[src/rtl/t_1s_pkg.sv]
// Shared constants and helpers for the periodic tick generator.
//   CLK_HZ_DEFAULT      : system clock frequency, shared with the UART and DDS blocks
//   cycles_per_interval : clock cycles in one tick interval (64-bit arithmetic)
//   interval_is_exact   : true when the interval is a whole number of cycles
package t_1s_pkg;

    localparam longint unsigned CLK_HZ_DEFAULT = 64'd50_000_000;

    function automatic longint unsigned cycles_per_interval(
        input longint unsigned clk_hz,
        input longint unsigned tick_ms
    );
        return (clk_hz * tick_ms) / 64'd1000;
    endfunction

    function automatic bit interval_is_exact(
        input longint unsigned clk_hz,
        input longint unsigned tick_ms
    );
        return ((clk_hz * tick_ms) % 64'd1000) == 64'd0;
    endfunction

endpackage

[src/rtl/t_1s.sv]
// Periodic tick generator: a free-running counter that emits a strobe that is
// high for exactly one clk cycle every N = CLK_HZ * TICK_MS / 1000 cycles.
// Ports:
//   clk   : system clock, rising-edge active
//   rst_n : asynchronous active-low reset (clears counter and strobe)
//   s     : tick strobe, one cycle wide, first asserted after edge N
module t_1s
    import t_1s_pkg::*;
#(
    parameter longint unsigned CLK_HZ  = CLK_HZ_DEFAULT,
    parameter longint unsigned TICK_MS = 64'd1000
) (
    input  logic clk,
    input  logic rst_n,
    output logic s
);

    localparam longint unsigned N  = cycles_per_interval(CLK_HZ, TICK_MS);
    localparam int unsigned     CW = (N < 64'd2) ? 1 : $clog2(N);
    localparam logic [CW-1:0]   LAST = CW'(N - 64'd1);

    // Build-time guards: an unusable or fractional interval stops elaboration.
    if (N < 64'd2) begin : g_err_n_small
        $error("t_1s: N=%0d cycles per tick, must be at least 2", N);
    end
    if (N > 64'hFFFF_FFFF) begin : g_err_n_wide
        $error("t_1s: N=%0d cycles per tick does not fit in 32 bits", N);
    end
    if (!interval_is_exact(CLK_HZ, TICK_MS)) begin : g_err_fraction
        $error("t_1s: CLK_HZ*TICK_MS=%0d is not a whole number of kHz-ms",
               CLK_HZ * TICK_MS);
    end

    logic [CW-1:0] cnt_q, cnt_d;
    logic          s_q, s_d;

    always_comb begin
        cnt_d = '0;
        s_d   = 1'b0;
        if (cnt_q == LAST) begin
            s_d = 1'b1;
        end else if (cnt_q < LAST) begin
            cnt_d = cnt_q + CW'(1);
        end
        // Any out-of-range count (only possible after an upset) falls through
        // to reload 0 with no strobe, so a double pulse cannot occur.
    end

    always_ff @(posedge clk or negedge rst_n) begin
        if (!rst_n) begin
            cnt_q <= '0;
            s_q   <= 1'b0;
        end else begin
            cnt_q <= cnt_d;
            s_q   <= s_d;
        end
    end

    assign s = s_q;

`ifndef SYNTHESIS
    // A strobe is never followed by another strobe on the next cycle.
    a_single_cycle: assert property (@(posedge clk) disable iff (!rst_n) s_q |=> !s_q);
    // A strobe always coincides with the counter having just wrapped.
    a_strobe_at_wrap: assert property (@(posedge clk) disable iff (!rst_n) s_q |-> (cnt_q == '0));
`endif

endmodule

[config.mk]
export PLATFORM = asap7
export DESIGN_NAME = t_1s
export DESIGN_NICKNAME = d
export VERILOG_FILES = /design/src/rtl/t_1s_pkg.sv /design/src/rtl/t_1s.sv
export SDC_FILE = /design/constraint.sdc
export NUM_CORES = 1
export LEC_CHECK = 0
export BUFFER_PORTS_ARGS = -buffer_cell BUFx2_ASAP7_75t_R
export CAP_MARGIN = 20
export CORE_MARGIN = 2
export CORE_UTILIZATION = 60
export CORNER = TC
export CTS_CLUSTER_DIAMETER = 25
export CTS_CLUSTER_SIZE = 10
export DETAILED_ROUTE_END_ITERATION = 16
export PLACE_DENSITY = 0.91
export SETUP_SLACK_MARGIN = 40.0
export SYNTH_ARGS = -nofsm -noshare
export SYNTH_HDL_FRONTEND = slang
export SYNTH_SLANG_ARGS = --single-unit
[constraint.sdc]
# times in ps, capacitances in fF
create_clock -name clk -period 630 [get_ports clk]
set_input_delay 126 -clock clk [delete_from_list [all_inputs] [get_ports clk]]
set_output_delay 126 -clock clk [all_outputs]
set_load 1 [all_outputs]
# ---- Word level (Yosys, flattened, before mapping)
# Index checks and enable logic that the tools add are counted.
dict set report totals {
  regBits 27
  latchBits 0
  mem_bits_rw 0
  mem_bits_ro 0
  in_bits 2
  output_inout_bits 1
  word_cells 8
  memories 0
}
dict set report op_classes {
  add_sub_neg 1
  n_mul 0
  n_div 0
  order_cmp 1
  n_eq_ne 1
  n_shift 0
  muxes 3
  bitwise 0
  reduce_logical 0
}
# operator n
set ops {}
lappend ops {{26-bit 2-to-1 mux} 2}
lappend ops {{26-bit by 1-bit adder with 26-bit output, second input constant} 1}
lappend ops {{26-bit == test, second input constant} 1}
lappend ops {{26-bit < comparator, second input constant} 1}
lappend ops {{1-bit 2-to-1 mux} 1}

# ---- Longest topological paths before layout
dict set report logic_depth {
  depth_word 3
  ltp_mapped 6
  depth_no_buf 4
}

# ---- Least setup slack after synthesis
# No wires, ideal clock.
dict set report synth_timing {
  path_type {register to register}
  start {register cnt_q[0]}
  end {register cnt_q[9]}
  setup_time_ps 21.8
  t_arrival_ps 260.3
  required_ps 608.2
  slack_ps 348.0
  path_stages_with_launch 6
  n_path_buf 1
  period_less_slack_ps 282.0
  cell_sequence {DFFASRHQNx1 OR5x2 BUFx3 OR4x1 NAND2x1 AND4x2}
}
dict set report synth_via {
  elab_chain_cells 3
  word_cells_on_any_way 5
  cone_classes {add/sub (1); order compare (1); eq/ne (1); mux (2)}
}
# element line_no
set synth_lines {}
lappend synth_lines {{from (decl)} t_1s.sv:34} ;# logic [CW-1:0] cnt_q, cnt_d;
lappend synth_lines {{from (signal assigned)} t_1s.sv:54} ;# cnt_q <= cnt_d;
lappend synth_lines {{26-bit by 1-bit adder with 26-bit output or 26-bit < comparator (tied branches)} {t_1s.sv:43, t_1s.sv:42}}
lappend synth_lines {{26-bit 2-to-1 mux} t_1s.sv:42} ;# end else if (cnt_q < LAST) begin
lappend synth_lines {{26-bit 2-to-1 mux (*)} t_1s.sv:40} ;# if (cnt_q == LAST) begin
lappend synth_lines {{via cnt_d[9]} t_1s.sv:34}
# The timed path passes the listed nets; every way through them passes the cells marked *.

# ---- Worst setup path in the final report
dict set report layout_timing {
  start {register cnt_q[0]}
  end {register cnt_q[25]}
}
# The elaborated chain is that of the path after synthesis.

==> results.tsv <==
stage	metric	value	unit
timing	actual slew at the worst max-slew pin	122	ps
routing	routed wl M3	219	um
timing	final setup fails	0	
clocking	Clock Tree Buf Depth	2	
timing	Worst Slack Setup Final	286	ps
critical_path	CP Cell Sequence	OR5x2 -> OA21x2 -> OR3x2 -> OA211x2	
critical_path	reg2reg end	cnt_q[25]	
routing	violation count after the first detailed-route iteration	64	
layout	post-layout net count	186	
grt	maximum number of pins on one net before global-route repair	28	
logic_synthesis	xor/xnor cell area share of the yosys netlist	1.97	%
timing	Final Slew Violations	0	
die	row count	23	
grt	GRT Residual Overflow	0	
routing	DRT antenna net count	0	
routing	router iterations before antenna repair	3	
place	GP Congestion	0.478	
critical_path	CP Capture Type	flop	
layout	Area Overhead vs Synth	7.40	%
critical_path	Worst Path Max Fanout	26	
layout	final cell count without fillers	229	
routing	wire per inst	1.78	um
clocking	CTS tree	done	
critical_path	sum of buffers and inverters on the critical path	0	
critical_path	Crit path required time	682	ps
layout	ANT cells	0	
clocking	Sink Count	27	
die	Die Wd	10.4	um
clocking	Resize count post-CTS	0	
hold_path	worst hold endpoint	cnt_q[4]	
critical_path	CP peak stage delay	87	ps
clocking	CTS Buf Count	3	
power_and_ir_drop	post-layout power	0.0000532	W
layout	layout cell share with drive strength beyond 1	32.8	%
logic_synthesis	Syn. warnings	1	
logic_synthesis	Cell Area, Synth	24.4	um2
timing	RSZ-0062 raised after global routing	false	
critical_path	crit-path leading delay family	simple AND/OR/NAND/NOR gates	
routing	M2 wire length	143	um
die	Die H	10.4	um
critical_path	CP max stage cell	OR5x2	
timing	Worst slew margin	61.8	%
logic_synthesis	Simple-Gate Fraction of Synth Area	36.6	%
timing	post-route minimum period	344	ps
clocking	clock slew at reported path FFs	50	ps
die	Core Area	39.2	um2
logic_synthesis	largest family of logic cells by synthesized area	simple AND/OR/NAND/NOR gates	
routing	DR vias/cell	7.17	
logic_synthesis	Distinct cells, synth	31	
logic_synthesis	compound-cell area share of the yosys netlist	12.4	%
hold_path	HP Class	flop to flop	
clocking	Clk Latency, worst-skew pair	54	ps
clocking	root buf cell	BUFx2	
die	Ports	3	
grt	first-pass GRT wire length	692	um
logic_synthesis	post-synthesis sequential area ratio	41.9	%
place	placed insts	225	
routing	DRC violation count after routing	0	
place	Post-Place Worst Slack	296	ps
logic_synthesis	average cell area after synthesis	0.151	um2
critical_path	Worst Reg-to-Reg Cells	4	
routing	WL M4	39	um
hold_path	Hold Path Stages	2	
grt	GRT Resource Usage Total	4.67	%
clocking	CTS H-tree depth	1	
logic_synthesis	area share of fa/ha/maj cells after synthesis	0	%
power_and_ir_drop	pwr dens	2030	mW/mm2
flow_run	max-capacitance violation count	0	
timing	final hold vios	0	
clocking	hold buffer count at cts	0	
timing	clk_skew	6.75	ps
hold_path	Hold Path Origin	cnt_q[4]	
routing	vias	1642	
grt	number of global-route vias before repair	1510	
timing	crit share post-route	54.6	%
place	Final HPWL DP	288	um
outcome	status	complete, no violations	
critical_path	reg2reg setup slack	286	ps
timing	worst hold slack	69.1	ps
logic_synthesis	Main synth FF type	DFFASRHQNx1	
routing	final WL	408	um
timing	setup TNS	0	ps
die	die area	108	um2
critical_path	CP arrival	396	ps
layout	FILL cells	189	
die	starting density of the core	62.3	%
clocking	Post-CTS Setup Inserts	0	
power_and_ir_drop	Pleak	18.3	nW
place	I/O Buffers	2	
logic_synthesis	FFs w/ async S/R, synth	100	%
logic_synthesis	Mapped Cells	162	
critical_path	Setup Crit Path Kind	flop to flop	
timing	fmax	2910	MHz
critical_path	startpoint types	flop	
logic_synthesis	Synth Register Bits	27	
power_and_ir_drop	Peak VDD IR	1.03	mV
critical_path	Reg2Reg Launch Point	cnt_q[0]	
-- flip-flops by register name, indices dropped and copies added, names as in the netlist --
register / count
cnt_q: 26
s: 1
-- worst max-delay path by stage --
stage / startpoint / to / slack [ps] / cells after the start
final: cnt_q[0] / cnt_q[25] / 286 / 4
after global routing: cnt_q[0] / cnt_q[25] / 280 / 4
after CTS: cnt_q[0] / cnt_q[25] / 289 / 4
after detailed placement: cnt_q[0] / cnt_q[25] / 296 / 4
after global placement: cnt_q[0] / cnt_q[25] / 303 / 4
after floorplan: cnt_q[0] / cnt_q[9] / 348 / 5
-- tightest hold or removal path, delay by kind of cell, from the launching register on --
kind	cells	cell delay (ps)
AO/OA/AOI/OAI	1	10
AND/OR/NAND/NOR	1	18
flip-flops	1	66
-- where the power goes --
group / switching, W / total, W / leakage [nW] / internal [W]
combinational: 0.00000215 / 0.00000226 / 13.9 / 0.0000000888
sequential: 0 / 0.0000288 / 4.00 / 0.0000288
clock: 0.0000164 / 0.0000222 / 0.307 / 0.00000580
-- through the flow --
stage / util (%) / area (um2)
after CTS: 66.9 / 26.2
after floorplan: - / 25.6
after global routing: 66.9 / 26.2
after global placement: 66.1 / 25.9
after detailed placement: 66.1 / 25.9
final: 66.9 / 26.2
-- per-layer routing --
layer | vias up | track usage (%) | part of all wire [%]
M1 | 612 | - | -
M2 | 926 | 10.6 | 35
M3 | 99 | 9.80 | 54
M4 | 5 | 1.11 | 9.6
M5 | 0 | 0.949 | 1.2
M6 | 0 | 0 | 0
M7 | - | 0 | 0
-- cell usage in the layout, fill, tap and decap left out, types with 2 or more instances in the layout --
cell,n
AND4x2,21
OR5x2,2
NOR3x1,4
NAND2x1,9
OR4x1,8
XOR2x2,2
OA211x2,2
AO31x2,5
OR5x1,4
NOR2x1,4
OAI21x1,6
OR2x2,9
TIEHIx1,27
INVx1,12
AO21x1,3
BUFx2,5
DFFASRHQNx1,27
AND3x1,2
OR3x1,15
OA21x2,3
AND3x2,4
-- final cells by class --
| cell class | count | area (um2) | area share [%] |
|---|---|---|---|
| repair buffers | 2 | 0.146 | 0.556 |
| tie cells | 27 | 1.18 | 4.50 |
| multi-input cells | 110 | 12.5 | 47.4 |
| clock buffers | 3 | 0.219 | 0.833 |
| flip-flops and latches | 27 | 10.2 | 39.0 |
| inverters | 13 | 0.583 | 2.22 |
| well taps | 46 | 1.34 | 5.11 |
| clock inverters | 1 | 0.0875 | 0.333 |
-- logic make-up after synthesis --
kind of cell,after synthesis
buffers and inverters,24
other,1
DFF,27
xor gates and xnor gates,3
AOI/OAI and AO/OA,21
and+or+nand+nor,86
-- Yosys cell counts (5+ instances only) --
library cell   n  area [um2]
AND4x2        21        2.45
AO31x2         5        1.17
BUFx2          5       0.365
DFFASRHQNx1   27        10.2
INVx1         12       0.525
NAND2x1        9       0.787
OAI21x1        6       0.700
OR2x2          9       0.787
OR3x1         15        1.31
OR4x1          8       0.816
Power figures use the tool's default switching activity.
